**config.mk**
```make
export PLATFORM = asap7
export DESIGN_NAME = joy_serial_reader_flat
export DESIGN_NICKNAME = d
export VERILOG_FILES = /design/src/rtl/joy_serial_reader_if.sv /design/src/rtl/joy_serial_reader.sv /design/src/flat_wrapper.sv
export SDC_FILE = /design/constraint.sdc
export NUM_CORES = 1
export LEC_CHECK = 0
export ABC_CLOCK_PERIOD_IN_PS = 635
export BUFFER_PORTS_ARGS = -buffer_cell BUFx4_ASAP7_75t_R
export CORE_MARGIN = 1.5
export CORE_UTILIZATION = 60
export CORNER = WC
export DETAILED_ROUTE_END_ITERATION = 16
export PLACE_DENSITY = 0.83
export RECOVER_POWER = 50
export SETUP_SLACK_MARGIN = 5.0
export SLEW_MARGIN = 20
export SYNTH_ARGS = -nofsm -noshare
export SYNTH_HDL_FRONTEND = slang
export SYNTH_SLANG_ARGS = --single-unit
```
**constraint.sdc**
```tcl
# times in ps, capacitances in fF
create_clock -name clk -period 635 [get_ports clk]
set_input_delay 0 -clock clk [delete_from_list [all_inputs] [get_ports clk]]
set_output_delay 0 -clock clk [all_outputs]
set_load 2 [all_outputs]
```
**src/rtl/joy_serial_reader_if.sv**
```systemverilog
// ---------------------------------------------------------------------------
// joy_serial_reader_if
//   Bundles the shift-register chain pins and the decoded joystick words of
//   joy_serial_reader.
//
//   joy_data     chain serial output, 0 = pressed
//   joy_load_n   chain parallel load, active-low
//   joy_clk      chain shift clock, chain shifts on its rising edge
//   db9joy1_out  joystick 1 {F2,F1,U,D,L,R}, 0 = pressed
//   db9joy2_out  joystick 2, same format
//   scan_done    one-clk pulse per completed scan
//
//   master : the reader (drives the chain controls and the joystick words)
//   slave  : the chain / consumer side
// ---------------------------------------------------------------------------
interface joy_serial_reader_if;
    logic       joy_data;
    logic       joy_load_n;
    logic       joy_clk;
    logic [5:0] db9joy1_out;
    logic [5:0] db9joy2_out;
    logic       scan_done;

    modport master (
        input  joy_data,
        output joy_load_n,
        output joy_clk,
        output db9joy1_out,
        output db9joy2_out,
        output scan_done
    );

    modport slave (
        output joy_data,
        input  joy_load_n,
        input  joy_clk,
        input  db9joy1_out,
        input  db9joy2_out,
        input  scan_done
    );
endinterface

```
**src/rtl/joy_serial_reader.sv**
```systemverilog
// ---------------------------------------------------------------------------
// joy_serial_reader
//   Scans two DB9 joysticks through a 16-bit 74HC165-style parallel-in /
//   serial-out chain, debounces each stick over consecutive scans and
//   presents two active-low 6-bit words {F2,F1,U,D,L,R}.
//
//   Parameters
//     CLKDIV    clk cycles per scan tick (2..1023)
//     DEBOUNCE  identical consecutive scans needed before an output moves
//               (1..15)
//
//   Ports
//     clk    system clock
//     rst_n  asynchronous active-low reset
//     joy    joy_serial_reader_if.master (chain pins, joystick words,
//            scan_done)
//
//   Chain layout: bits 0..5 = stick 1 R,L,D,U,F1,F2; bits 8..13 = stick 2
//   in the same order; bits 6,7,14,15 are unused.
// ---------------------------------------------------------------------------
module joy_serial_reader #(
    parameter int CLKDIV   = 64,
    parameter int DEBOUNCE = 3
) (
    input  logic                  clk,
    input  logic                  rst_n,
    joy_serial_reader_if.master   joy
);

    localparam logic [9:0] PRESC_MAX = 10'(CLKDIV - 1);
    localparam logic [3:0] DB_THRESH = 4'(DEBOUNCE - 1);

    typedef enum logic [2:0] {
        ST_START,
        ST_LOAD,
        ST_SAMPLE,
        ST_HIGH,
        ST_UPDATE
    } state_t;

    // -----------------------------------------------------------------------
    // Prescaler: one tick every CLKDIV clocks, on the last count.
    // -----------------------------------------------------------------------
    logic [9:0] presc_reg;
    logic [9:0] presc_next;
    logic       tick;

    assign tick = (presc_reg == PRESC_MAX);

    always_comb begin
        presc_next = presc_reg + 10'd1;
        if (tick) begin
            presc_next = '0;
        end
    end

    always_ff @(posedge clk or negedge rst_n) begin
        if (!rst_n) begin
            presc_reg <= '0;
        end else begin
            presc_reg <= presc_next;
        end
    end

    // -----------------------------------------------------------------------
    // Scan FSM
    // -----------------------------------------------------------------------
    state_t      state_reg,     state_next;
    logic        load_n_reg,    load_n_next;
    logic        jclk_reg,      jclk_next;
    logic [3:0]  bitcnt_reg,    bitcnt_next;
    logic [15:0] shreg_reg,     shreg_next;
    logic        scan_done_reg, scan_done_next;
    logic        update_en;

    always_ff @(posedge clk or negedge rst_n) begin
        if (!rst_n) begin
            state_reg     <= ST_START;
            load_n_reg    <= 1'b1;
            jclk_reg      <= 1'b0;
            bitcnt_reg    <= '0;
            shreg_reg     <= '0;
            scan_done_reg <= 1'b0;
        end else begin
            state_reg     <= state_next;
            load_n_reg    <= load_n_next;
            jclk_reg      <= jclk_next;
            bitcnt_reg    <= bitcnt_next;
            shreg_reg     <= shreg_next;
            scan_done_reg <= scan_done_next;
        end
    end

    always_comb begin
        state_next     = state_reg;
        load_n_next    = load_n_reg;
        jclk_next      = jclk_reg;
        bitcnt_next    = bitcnt_reg;
        shreg_next     = shreg_reg;
        scan_done_next = 1'b0;
        update_en      = 1'b0;

        if (tick) begin
            case (state_reg)
                ST_START: begin
                    load_n_next = 1'b0;
                    state_next  = ST_LOAD;
                end
                ST_LOAD: begin
                    load_n_next = 1'b1;
                    bitcnt_next = '0;
                    state_next  = ST_SAMPLE;
                end
                ST_SAMPLE: begin
                    // The bit has been on the pin for a full low phase.
                    shreg_next[bitcnt_reg] = joy.joy_data;
                    jclk_next              = 1'b1;
                    state_next             = ST_HIGH;
                end
                ST_HIGH: begin
                    jclk_next = 1'b0;
                    if (bitcnt_reg == 4'd15) begin
                        state_next = ST_UPDATE;
                    end else begin
                        bitcnt_next = bitcnt_reg + 4'd1;
                        state_next  = ST_SAMPLE;
                    end
                end
                ST_UPDATE: begin
                    // scan_done rises on the same edge as the outputs change.
                    update_en      = 1'b1;
                    scan_done_next = 1'b1;
                    load_n_next    = 1'b0;
                    state_next     = ST_LOAD;
                end
                default: begin
                    state_next = ST_START;
                end
            endcase
        end
    end

    // An all-zero capture means no adapter is driving the chain; treat both
    // sticks as released rather than fully pressed.
    logic adapter_absent;
    assign adapter_absent = (shreg_reg == 16'h0000);

    // -----------------------------------------------------------------------
    // Per-stick debounce. Chain bits already line up with {F2,F1,U,D,L,R}.
    // -----------------------------------------------------------------------
    for (genvar gi = 0; gi < 2; gi++) begin : g_stick
        logic [5:0] raw;
        logic [5:0] prev_reg, prev_next;
        logic [3:0] cnt_reg,  cnt_next;
        logic [5:0] out_reg,  out_next;

        assign raw = adapter_absent ? 6'b111111 : shreg_reg[gi*8 +: 6];

        always_comb begin
            prev_next = prev_reg;
            cnt_next  = cnt_reg;
            out_next  = out_reg;
            if (update_en) begin
                if (raw == prev_reg) begin
                    cnt_next = (cnt_reg == 4'd15) ? 4'd15 : cnt_reg + 4'd1;
                end else begin
                    cnt_next = 4'd0;
                end
                prev_next = raw;
                if (cnt_next >= DB_THRESH) begin
                    out_next = raw;
                end
            end
        end

        always_ff @(posedge clk or negedge rst_n) begin
            if (!rst_n) begin
                prev_reg <= 6'b111111;
                cnt_reg  <= '0;
                out_reg  <= 6'b111111;
            end else begin
                prev_reg <= prev_next;
                cnt_reg  <= cnt_next;
                out_reg  <= out_next;
            end
        end
    end

    assign joy.joy_load_n  = load_n_reg;
    assign joy.joy_clk     = jclk_reg;
    assign joy.scan_done   = scan_done_reg;
    assign joy.db9joy1_out = g_stick[0].out_reg;
    assign joy.db9joy2_out = g_stick[1].out_reg;

endmodule

```
**src/flat_wrapper.sv**
```systemverilog
// flat-port wrapper written by rule: the top's interface ports become plain ports
module joy_serial_reader_flat 
#(
    parameter int CLKDIV   = 64,
    parameter int DEBOUNCE = 3
)
  (clk, rst_n, joy_joy_data, joy_joy_load_n, joy_joy_clk, joy_db9joy1_out, joy_db9joy2_out, joy_scan_done);
  joy_serial_reader_if joy_i ();
  input  logic clk;
  input  logic rst_n;
  input wire logic [$bits(joy_i.joy_data)-1:0] joy_joy_data;
  output wire logic [$bits(joy_i.joy_load_n)-1:0] joy_joy_load_n;
  output wire logic [$bits(joy_i.joy_clk)-1:0] joy_joy_clk;
  output wire logic [$bits(joy_i.db9joy1_out)-1:0] joy_db9joy1_out;
  output wire logic [$bits(joy_i.db9joy2_out)-1:0] joy_db9joy2_out;
  output wire logic [$bits(joy_i.scan_done)-1:0] joy_scan_done;
  assign joy_i.joy_data = joy_joy_data;
  assign joy_joy_load_n = joy_i.joy_load_n;
  assign joy_joy_clk = joy_i.joy_clk;
  assign joy_db9joy1_out = joy_i.db9joy1_out;
  assign joy_db9joy2_out = joy_i.db9joy2_out;
  assign joy_scan_done = joy_i.scan_done;
  joy_serial_reader #(.CLKDIV(CLKDIV), .DEBOUNCE(DEBOUNCE)) u_core (.clk(clk), .rst_n(rst_n), .joy(joy_i));
endmodule
```
==> results.md, run 1 <==
- Die area: roughly 160 µm²
- CTS root buffer: BUFx2
- Leading cell types by total area after synthesis: DFFASRHQNx1, OA21x2, AO21x1
- Area share of the largest cell type after synthesis: a little under half
- Clock transition at path regs: roughly 53 ps
- Share of cells above drive strength 1: a little under a quarter
- Post-synthesis sequential area ratio: approximately 46%
- Levels on crit path: 6
- Row count: 35
- Place WS: ~62 ps
- Routed Antenna Nets: 0
- Pleak: around 780 nW
- Worst R2R Setup Slack: 44 ps
- Final Skew: just under 10 ps
- Synth area leader: DFFASRHQNx1
- Number of max-cap violations: 0
- Top Family by Delay on Critical Path: simple AND/OR/NAND/NOR gates
- Syn Area/Cell: between 0.1 and 0.15 µm²
- Die width: 12.7 µm
- Clock Sinks: 68
- Routed length on M2: about 340 µm
- Final Cycle Share: ~93%
- Drt first pass iters: 4
- Worst hold margin: around 7.7 ps
- Total GRT Usage: 7.29%
- Iter 0 DRT Violations: 64
- Htree depth: 3
- Failing checks: max-slew violations
- Layout area overhead: 14.5%
- Top post-synthesis cells by count: DFFASRHQNx1, INVx1, OA21x2
- Die Ht: approximately 13 µm
- Critical Path Sink Type: flip-flop
- PwrDens: roughly 1900 mW/mm²
- Distinct cells, synth: 28
- Crit-path cells: OR5x1 -> OR4x1 -> OR3x1 -> BUFx2 -> NAND2x1 -> OA21x2
- Setup TNS Final: 0 ps
- First-pass GRT wire length: 1600 µm
- Buf/Inv on CP: 1
- Top Ports: 18
- RSZ-0062 raised after global routing: false
- Post-synthesis cell area: about 57 µm²
- Final total power: roughly 0.12 mW
- Most frequent cell after synthesis: DFFASRHQNx1
- Final setup violating endpoints: 0
- Hold Vio Cnt, Final: 0
- Final critical-path setup slack: between 40 and 50 ps
- Critical path class: reg -> reg
- DR WL M4: 94 µm
- Initial Util: 62.0%
- CP required: 703 ps
- Vias in the first global route: about 3600
- Per-cell routed wire length: approximately 1.7 µm
- Minimum clock period after layout: slightly below 600 ps
- Synth Flop Type: DFFASRHQNx1
- Number of remaining DRC errors: 0
- Slew HR: -4.65%
- Nets@finish: 500
- Routed WL: 956 µm
- Routed vias/inst: roughly 7
- Critical Path Fanout Max: 22
- Peak VDD IR: between 0.001 and 0.0015 V
- Diodes inserted: 0
- Routed vias: 4013
- Status: complete, but fails checks
- Num CTS Buffers: 9
- CTS Buffer Depth: 2
- Seq cells post-synth: 68
- F_max: 1690 MHz
- Worst slew pin tran: 335 ps
- Slowest-stage cell, CP: DFFASRHQNx1
- Worst R2R Path Depth: 6
- Fraction of registers with async set/reset: 100%
- Core area: roughly 91 µm²
- WL M3: between 500 and 600 µm
- Max incr delay on CP: 116 ps
- Finished Core Util: between 70% and 80%
- Tightest Hold Check Type: in -> async
- CP startpoint kind: flip-flop
- Port bufs: 17
- Skew-Pair Late Insertion Delay: around 94 ps
- Slew Limit Fails: 46
- Largest register FFs: 16
- RD Place Congestion: around 0.56
- DP HPWL: around 700 µm
- Largest net degree at the start of global routing: 46
- CTS tree: done
- Mapped Cells: 400
- Synth Warn #: 1
- Grt ovf: 0
- CP arrival: roughly 660 ps
## layout make-up
type                       count  area [µm²]
clock buffer                  14        1.39
tie                           68        2.97
timing repair buffer          35        3.05
fill                         450        26.5
tap                           70        2.04
clock inverter                 2       0.175
sequential                    68        25.8
multi-input combinational    266        27.3
inverter                      49        2.14
## worst register-to-register path, delay by kind of cell (launching register included)
family	cells	stage delay (ps)
AND/OR/NAND/NOR	4	304
buffers and inverters	1	108
AO/OA/AOI/OAI	1	38
flip-flops	1	116
## power breakdown
group	internal [mW]	switching, mW
clock network	0.0292	0.0343
logic	0.000787	0.00469
registers	0.0544	0
## cell families after synthesis
| group | Yosys count | synth area share, % |
|---|---|---|
| simple gates | 143 | 23.9 |
| compound gates | 110 | 20.6 |
| flops | 68 | 45.5 |
| buf+inv | 65 | 6.15 |
| xor+xnor | 13 | 3.68 |
| other cells | 1 | 0.0772 |
## per-stage QoR
stage	instance area, µm²	instances
after floorplan	59.6	467
after global placement	62.7	548
after detailed placement	62.7	548
after CTS	65.0	572
after global routing	64.9	572
final	64.9	572
## what timing repair did
| action | in CTS | in global routing |
|---|---|---|
| hold buffers | 8 | 0 |
| endpoints found under the hold margin | 70 | 0 |
| setup buffers | 0 | 0 |
## path summary, 6_finish.rpt
kind                                  startpoint                            end
max                          u_core.presc_reg[2]  u_core.g_stick[1].prev_reg[3]
max reg2reg                  u_core.presc_reg[2]  u_core.g_stick[1].prev_reg[3]
min                                        rst_n            u_core.presc_reg[6]
max in group asynchronous                  rst_n      u_core.joy.db9joy1_out[1]
min reg2reg                u_core.joy.joy_load_n          u_core.joy.joy_load_n
min in group clk                    joy_joy_data           u_core.shreg_reg[10]
## layout by cell type, fill, tap and decap left out, types with 7 or more instances in the layout
cell / n
OR5x1: 14
NOR2x1: 17
DFFASRHQNx1: 68
AO21x1: 34
AOI21x1: 7
AND3x1: 31
BUFx2: 29
INVx1: 49
AO22x1: 15
OR4x1: 7
AND4x1: 14
TIEHIx1: 68
OR2x2: 7
BUFx4: 17
NAND2x1: 32
AOI22x1: 8
OR3x1: 10
XNOR2x2: 8
OA21x2: 41
## routing by layer
metal / part of all wire, % / global-route usage (%) / up-vias
M1: - / - / 1532
M2: 35 / 16.6 / 2234
M3: 53 / 15.2 / 217
M4: 9.8 / 1.94 / 30
M5: 2.2 / 1.75 / 0
M6: 0 / 0 / 0
M7: 0 / 0 / -
No activity file was read; power rests on OpenSTA's default activity.
==> run 2, diff against run 1 <==
--- a/config.mk
+++ b/config.mk
@@ -5,13 +5,14 @@
 export SDC_FILE = /design/constraint.sdc
 export NUM_CORES = 1
 export LEC_CHECK = 0
-export ABC_CLOCK_PERIOD_IN_PS = 635
+export ABC_CLOCK_PERIOD_IN_PS = 490
 export BUFFER_PORTS_ARGS = -buffer_cell BUFx4_ASAP7_75t_R
+export CORE_ASPECT_RATIO = 0.9
 export CORE_MARGIN = 1.5
-export CORE_UTILIZATION = 60
+export CORE_UTILIZATION = 56
 export CORNER = WC
 export DETAILED_ROUTE_END_ITERATION = 16
-export PLACE_DENSITY = 0.83
+export PLACE_DENSITY = 0.81
 export RECOVER_POWER = 50
 export SETUP_SLACK_MARGIN = 5.0
 export SLEW_MARGIN = 20
==> constraint.sdc (replaced) <==
# times in ps, capacitances in fF
create_clock -name clk -period 490 [get_ports clk]
set_input_delay 0 -clock clk [delete_from_list [all_inputs] [get_ports clk]]
set_output_delay 0 -clock clk [all_outputs]
set_load 2 [all_outputs]
==> run 2 against run 1 <==
Against the previous run:
- the run ends with max-slew violations, negative setup slack unresolved
- sequential power is 30% higher
- power grew 31%
- setup slack got worse by 52 ps
- wire length increased by 6.9%
- clock power rose by 32%
- critical endpoint is now u_core.bitcnt_reg[2]
- sequential share of layout area down 1.9 points
- largest cell class unchanged
- utilization fell by 0.82 points
- clock-buffer cell count stayed put
- final cell count increased by 6.1%
- design area rose by 5.1%
- clock skew is 0.37 ps lower
- die area up 5.5%
- critical path type unchanged
==> results.md, run 2 (synthesized netlist as in run 1, its figures left out) <==
- Status: complete, but fails checks (unchanged)
- Failing checks: max-slew violations, negative setup slack (was max-slew violations)
- Total GRT Usage: 7.42% (was 7.29%)
- Per-cell routed wire length: 1.68 µm (was 1.67 µm)
- Routed vias: 4175 (was 4013)
- Critical path class: reg -> reg (unchanged)
- RSZ-0062 raised after global routing: true (was false)
- Largest net degree at the start of global routing: 49 (was 46)
- Drt first pass iters: 4 (unchanged)
- Die width: 13.6 µm (was 12.7 µm)
- Nets@finish: 539 (was 500)
- Hold Vio Cnt, Final: 0 (unchanged)
- Minimum clock period after layout: 498 ps (was 591 ps)
- Skew-Pair Late Insertion Delay: 95 ps (was 94 ps)
- Critical Path Fanout Max: 3 (was 22)
- Final setup violating endpoints: 13 (was 0)
- Routed WL: 1020 µm (was 956 µm)
- Worst r2r src: u_core.presc_reg[0] (was u_core.presc_reg[2])
- Grt ovf: 0 (unchanged)
- # placed instances: 580 (was 548)
- Multi-input gate area: 27.8 µm² (was 27.3 µm²)
- Final Cycle Share: 102% (was 93.0%)
- Vias in the first global route: 3779 (was 3563)
- Top Ports: 18 (unchanged)
- Share of cells above drive strength 1: 30.4% (was 23.9%)
- CP required: 556 ps (was 703 ps)
- CTS Buffer Depth: 2 (unchanged)
- Row count: 34 (was 35)
- Final critical-path setup slack: -7.98 ps (was 44.2 ps)
- Final Skew: 9.58 ps (was 9.95 ps)
- Peak VDD IR: 0.00124 V (was 0.00125 V)
- Critical Path Sink Type: flip-flop (unchanged)
- CTS tree: done (unchanged)
- Non-filler instance count after layout: 607 (was 572)
- Htree depth: 3 (unchanged)
- FILL cells: 494 (was 450)
- Layout area overhead: 20.4% (was 14.5%)
- Place WS: -2.58 ps (was 61.5 ps)
- Diodes inserted: 0 (unchanged)
- DP HPWL: 749 µm (was 700 µm)
- Slew HR: -19.9% (was -4.65%)
- Tightest Hold Check Type: in -> async (unchanged)
- Initial Util: 58.3% (was 62.0%)
- CTS root buffer: BUFx2 (unchanged)
- RD Place Congestion: 0.528 (was 0.557)
- Routed length on M2: 375 µm (was 335 µm)
- Die Ht: 12.5 µm (was 12.7 µm)
- Worst slew pin tran: 384 ps (was 335 ps)
- Clock transition at path regs: 48 ps (was 53 ps)
- Number of remaining DRC errors: 0 (unchanged)
- Die area: 171 µm² (was 162 µm²)
- Number of max-cap violations: 0 (unchanged)
- Largest register FFs: 16 (unchanged)
- WL M3: 550 µm (was 504 µm)
- PwrDens: 2380 mW/mm² (was 1910 mW/mm²)
- Sequential cell area: 25.8 µm² (unchanged)
- Routed Antenna Nets: 0 (unchanged)
- Iter 0 DRT Violations: 93 (was 64)
- Pleak: 859 nW (was 776 nW)
- Routed vias/inst: 6.88 (was 7.02)
- Clock Sinks: 68 (unchanged)
- Port bufs: 17 (unchanged)
- Core area: 97.2 µm² (was 91.3 µm²)
- Worst R2R Setup Slack: -8 ps (was 44 ps)
- CP arrival: 564 ps (was 659 ps)
- First-pass GRT wire length: 1700 µm (was 1600 µm)
- Worst hold margin: 4.05 ps (was 7.68 ps)
- Highest routed layer: M5 (unchanged)
- CP startpoint kind: flip-flop (unchanged)
- Commonest cells after routing, fill and taps aside: DFFASRHQNx1, TIEHIx1, BUFx2 (was DFFASRHQNx1, TIEHIx1, INVx1)
- F_max: 2010 MHz (was 1690 MHz)
- Num CTS Buffers: 9 (unchanged)
- Slew Limit Fails: 49 (was 46)
- DR WL M4: 78 µm (was 94 µm)
- Worst setup startpoint: u_core.presc_reg[0] (was u_core.presc_reg[2])
[run 2: path summary, 6_finish.rpt]
kind / endpoint / cells after the start
setup reg to reg: u_core.bitcnt_reg[2] / 7
setup / recovery: u_core.bitcnt_reg[2] / 7
min in group clk: u_core.shreg_reg[9] / 5
hold reg to reg: u_core.joy.db9joy1_out[1] / 2
max in group asynchronous: u_core.g_stick[1].prev_reg[2] / 5
hold / removal: u_core.state_reg[1] / 5
[run 2: what timing repair did]
| item | 4_1_cts | 5_1_grt |
|---|---|---|
| hold buffers | 8 | 0 |
| endpoints found under the setup margin | 31 | 41 |
| setup buffers | 4 | 1 |
| pin swaps | 5 | 1 |
| hold endpoints to repair | 64 | 0 |
| cloned | 0 | 0 |
[run 2: layout make-up]
cell class                      instances  share of cell area [%]
Timing Repair Buffer                   74                    8.89
Inverter                               49                    3.14
Sequential cell                        68                    37.8
Multi-Input combinational cell        266                    40.7
Clock buffer                           14                    2.22
Tie cell                               68                    4.36
Tap cell                               68                    2.91
[run 2: power breakdown]
part | total, mW | leakage [nW] | switching (mW) | internal [mW]
registers | 0.0706 | 126 | 0 | 0.0705
clock network | 0.0838 | 25.5 | 0.0425 | 0.0413
logic | 0.00792 | 708 | 0.00612 | 0.00110
total | 0.162 | 859 | 0.0486 | 0.113
[run 2: worst max-delay path: stages, from the launching register on]
cell         delay [ps]
DFFASRHQNx1         102
OR5x1                81
OR4x1                65
BUFx3                34
OR4x1                70
OR4x1                67
OAI21x1              14
AO22x1               36
[run 2: metal layers]
metal,GRT usage (%),up-vias
M3,15.8,214
M6,0,0
M4,2.05,24
M7,0,-
M2,16.6,2329
M1,-,1608
M5,1.57,0
[run 2: stage by stage]
step / instance area (µm²) / utilization, % / setup TNS (ps) / total power [mW]
3_5_place_dp: 65.3 / 67.2 / -27.8 / 0.0800
2_1_floorplan: 59.9 / - / -829 / 0.0765
6_report: 68.2 / 70.2 / -66.2 / 0.162
3_3_place_gp: 65.3 / 67.2 / 0 / 0.0799
5_1_grt: 68.2 / 70.2 / -506 / 0.168
4_1_cts: 67.9 / 69.9 / -87.1 / 0.163
==> run 3, diff against run 2 <==
--- a/config.mk
+++ b/config.mk
@@ -5,6 +5,7 @@
 export SDC_FILE = /design/constraint.sdc
 export NUM_CORES = 1
 export LEC_CHECK = 0
+export ABC_AREA = 1
 export ABC_CLOCK_PERIOD_IN_PS = 490
 export BUFFER_PORTS_ARGS = -buffer_cell BUFx4_ASAP7_75t_R
 export CORE_ASPECT_RATIO = 0.9
@@ -14,6 +15,7 @@
 export DETAILED_ROUTE_END_ITERATION = 16
 export PLACE_DENSITY = 0.81
 export RECOVER_POWER = 50
+export REMOVE_ABC_BUFFERS = 1
 export SETUP_SLACK_MARGIN = 5.0
 export SLEW_MARGIN = 20
 export SYNTH_ARGS = -nofsm -noshare
==> run 3 against run 2 <==
Against the previous run:
- the run still ends with max-slew violations, negative setup slack unresolved
- setup slack got worse by 13 ps
- via count shrank 7.4%
- synthesized cell count fell by 0.50%
- design area up 11%
- register-to-register slack worse by 13 ps
- utilization up 3.5 points
- combinational power rose by 6.1%
- power up 9.9%
- final cell count is 5.9% higher
- critical path depth grew 5
- flip-flop and latch count did not move
- critical path type unchanged
- critical endpoint is now u_core.joy.db9joy2_out[0]
- largest cell class unchanged
- largest power group unchanged
- highest routed layer unchanged
==> results.md, run 3 <==
- Most frequent cell after synthesis: DFFASRHQNx1 (unchanged)
- Nets@finish: 571 (was 539)
- RD Place Congestion: 0.518 (was 0.528)
- Final Cell Area: 75.6 µm² (was 68.2 µm²)
- Share of cells above drive strength 1: 35.1% (was 30.4%)
- Skew-Pair Late Insertion Delay: 92 ps (was 95 ps)
- WL M3: 535 µm (was 550 µm)
- Vias in the first global route: 3738 (was 3779)
- Post-synthesis sequential area ratio: 43.2% (was 45.5%)
- Die width: 13.9 µm (was 13.6 µm)
- Final Skew: 6.22 ps (was 9.58 ps)
- Die Ht: 12.8 µm (was 12.5 µm)
- Drt first pass iters: 4 (unchanged)
- Port bufs: 17 (unchanged)
- Die area: 178 µm² (was 171 µm²)
- Core area: 103 µm² (was 97.2 µm²)
- Synth area leader: DFFASRHQNx1 (unchanged)
- Xor/xnor cell area share of the yosys netlist: 5.92% (was 3.68%)
- Top Ports: 18 (unchanged)
- FILL cells: 478 (was 494)
- Largest register FFs: 16 (unchanged)
- Critical Path Fanout Max: 6 (was 3)
- Critical path class: reg -> reg (unchanged)
- RSZ-0062 raised after global routing: true (unchanged)
- Mapped Cells: 398 (was 400)
- Initial Util: 58.2% (was 58.3%)
- Minimum clock period after layout: 511 ps (was 498 ps)
- Routed WL: 986 µm (was 1020 µm)
- Routed length on M2: 360 µm (was 375 µm)
- Synth Warn #: 1 (unchanged)
- Main combinational cell family by area after synthesis: simple AND/OR/NAND/NOR gates (unchanged)
- Worst slew pin tran: 374 ps (was 384 ps)
- Pleak: 976 nW (was 859 nW)
- Per-cell routed wire length: 1.53 µm (was 1.68 µm)
- Hold EP: u_core.shreg_reg[15]
- Seq cells post-synth: 68 (unchanged)
- Htree depth: 3 (unchanged)
- Syn Area/Cell: 0.150 µm² (was 0.142 µm²)
- Clock transition at path regs: 34 ps (was 48 ps)
- Crit-path cells: NAND2x1 -> NOR2x2 -> NAND2x2 -> OAI21x1 -> XNOR2x2 -> NOR2x2 -> NAND3x2 -> BUFx6f -> AOI211x1 -> BUFx6f -> OAI21x1 -> NAND2x2 (was OR5x1 -> OR4x1 -> BUFx3 -> OR4x1 -> OR4x1 -> OAI21x1 -> AO22x1)
- Final Cycle Share: 104% (was 102%)
- Worst r2r src: u_core.shreg_reg[5] (was u_core.presc_reg[0])
- CP arrival: 576 ps (was 564 ps)
- Clock Sinks: 68 (unchanged)
- Final setup violating endpoints: 17 (was 13)
- Top post-synthesis cells by count: DFFASRHQNx1, OAI21x1, INVx1 (was DFFASRHQNx1, INVx1, OA21x2)
- Slowest-stage cell, CP: DFFASRHQNx1 (unchanged)
- RR Endpoint: u_core.joy.db9joy2_out[0] (was u_core.bitcnt_reg[2])
- Compound-cell area share of the yosys netlist: 19.7% (was 20.6%)
- Failing checks: max-slew violations, negative setup slack (unchanged)
- Routed Antenna Nets: 0 (unchanged)
- Largest net degree at the start of global routing: 46 (was 49)
- Worst R2R Setup Slack: -21 ps (was -8 ps)
- Critical Path Sink Type: flip-flop (unchanged)
- Simple logic cell fraction of the synthesized area: 24.9% (was 23.9%)
- Post-synthesis adder-cell area fraction: 0% (unchanged)
- Diodes inserted: 0 (unchanged)
- Num CTS Buffers: 9 (unchanged)
- Cells on Worst Hold Path: 5
- Layout area overhead: 26.7% (was 20.4%)
- Leading cell types by total area after synthesis: DFFASRHQNx1, OAI21x1, NAND2x1 (was DFFASRHQNx1, OA21x2, AO21x1)
- Hold Vio Cnt, Final: 0 (unchanged)
- F_max: 1960 MHz (was 2010 MHz)
- Distinct cells, synth: 29 (was 28)
- Max incr delay on CP: 103 ps (was 102 ps)
- Synth Flop Type: DFFASRHQNx1 (unchanged)
- CTS tree: done (unchanged)
- Finished Core Util: 73.7% (was 70.2%)
- Final critical-path setup slack: -21.3 ps (was -7.98 ps)
- Post-DP Area: 70.9 µm² (was 65.3 µm²)
- Area share of the largest cell type after synthesis: 43.2% (was 45.5%)
- Commonest cells after routing, fill and taps aside: DFFASRHQNx1, TIEHIx1, OAI21x1 (was DFFASRHQNx1, TIEHIx1, BUFx2)
- CP required: 555 ps (was 556 ps)
- CTS root buffer: BUFx4 (was BUFx2)
- Routed vias/inst: 6.01 (was 6.88)
- CTS Buffer Depth: 2 (unchanged)
- Worst R2R Path Depth: 12 (was 7)
- Number of max-cap violations: 0 (unchanged)
- DR WL M4: 73 µm (was 78 µm)
- Peak VDD IR: 0.00178 V (was 0.00124 V)
- Routed vias: 3865 (was 4175)
- Status: complete, but fails checks (unchanged)
- Hold Startpoint: joy_joy_data
- Post-synthesis cell area: 59.6 µm² (was 56.6 µm²)
- Total GRT Usage: 7.14% (was 7.42%)
- Number of remaining DRC errors: 0 (unchanged)
- Tightest Hold Check Type: in -> reg (was in -> async)
- DP HPWL: 744 µm (was 749 µm)
- Fraction of registers with async set/reset: 100% (unchanged)
- Slew Limit Fails: 46 (was 49)
- Grt ovf: 0 (unchanged)
- PwrDens: 2360 mW/mm² (was 2380 mW/mm²)
- Slew HR: -16.9% (was -19.9%)
- CP startpoint kind: flip-flop (unchanged)
- Iter 0 DRT Violations: 51 (was 93)
- First-pass GRT wire length: 1690 µm (was 1700 µm)
- Row count: 35 (was 34)
## run 3: worst max path at each step
stage	depth (start not counted)	start	to
2_1_floorplan	10	u_core.presc_reg[0]	u_core.joy.db9joy1_out[0]
3_3_place_gp	11	u_core.shreg_reg[5]	u_core.joy.db9joy2_out[5]
3_5_place_dp	11	u_core.shreg_reg[5]	u_core.joy.db9joy1_out[0]
4_1_cts	13	u_core.shreg_reg[7]	u_core.joy.db9joy2_out[2]
5_1_grt	13	u_core.shreg_reg[7]	u_core.joy.db9joy2_out[0]
6_report	12	u_core.shreg_reg[5]	u_core.joy.db9joy2_out[0]
## run 3: stage by stage
stage	hold slack (ps)	instances	setup WS (ps)	TNS, ps	power [mW]
after floorplan	-42.8	455	-174	-4029	0.0868
after detailed placement	51.1	609	-46.0	-592	0.0907
after CTS	0.290	638	-29.3	-412	0.179
after global routing	0.832	643	-43.6	-653	0.184
after global placement	50.3	607	-37.9	-490	0.0902
final	1.61	643	-21.3	-272	0.178
## run 3: cell type report
| type | instances | area, µm² | area share (%) |
|---|---|---|---|
| inverter | 61 | 2.73 | 3.61 |
| sequential | 68 | 25.8 | 34.1 |
| clock buffer | 11 | 1.27 | 1.68 |
| multi-input combinational | 259 | 31.1 | 41.1 |
| tie | 68 | 2.97 | 3.94 |
| tap | 70 | 2.04 | 2.70 |
| clock inverter | 5 | 0.423 | 0.560 |
| timing repair buffer | 101 | 9.30 | 12.3 |
## run 3: what timing repair did
| item | in CTS | in global routing |
|---|---|---|
| setup endpoints to repair | 42 | 47 |
| hold buffers | 6 | 0 |
| pin swaps | 17 | 31 |
| cloned | 1 | 1 |
| setup buffers | 6 | 4 |
| endpoints found under the hold margin | 50 | 0 |
## run 3: cell families (layout without fill, tap and decap cells)
group / count (synthesis) / count (layout)
flip-flops: 68 / 68
other: 1 / 68
AO/OA/AOI/OAI: 105 / 105
buffers and inverters: 71 / 178
XOR/XNOR: 22 / 22
AND/OR/NAND/NOR: 131 / 132
## run 3: layer usage
| metal | track usage, % | share of wire [%] |
|---|---|---|
| M2 | 15.8 | 37 |
| M3 | 15.4 | 54 |
| M4 | 1.81 | 7.4 |
| M7 | 0 | 0 |
| M5 | 1.69 | 1.7 |
| M6 | 0 | 0 |
## run 3: report_power, final
part,internal [mW],switching [mW],leakage (nW)
Sequential,0.0805,0,147
Combinational,0.00117,0.00643,802
Clock,0.0404,0.0490,28.2
Total,0.122,0.0554,976
## run 3: critical path, delay by kind of cell, from the launching register on
kind	cells	cell delay, ps
XOR/XNOR	1	47
AND/OR/NAND/NOR	6	186
flip-flops	1	103
AO/OA/AOI/OAI	3	76
buffers and inverters	2	71
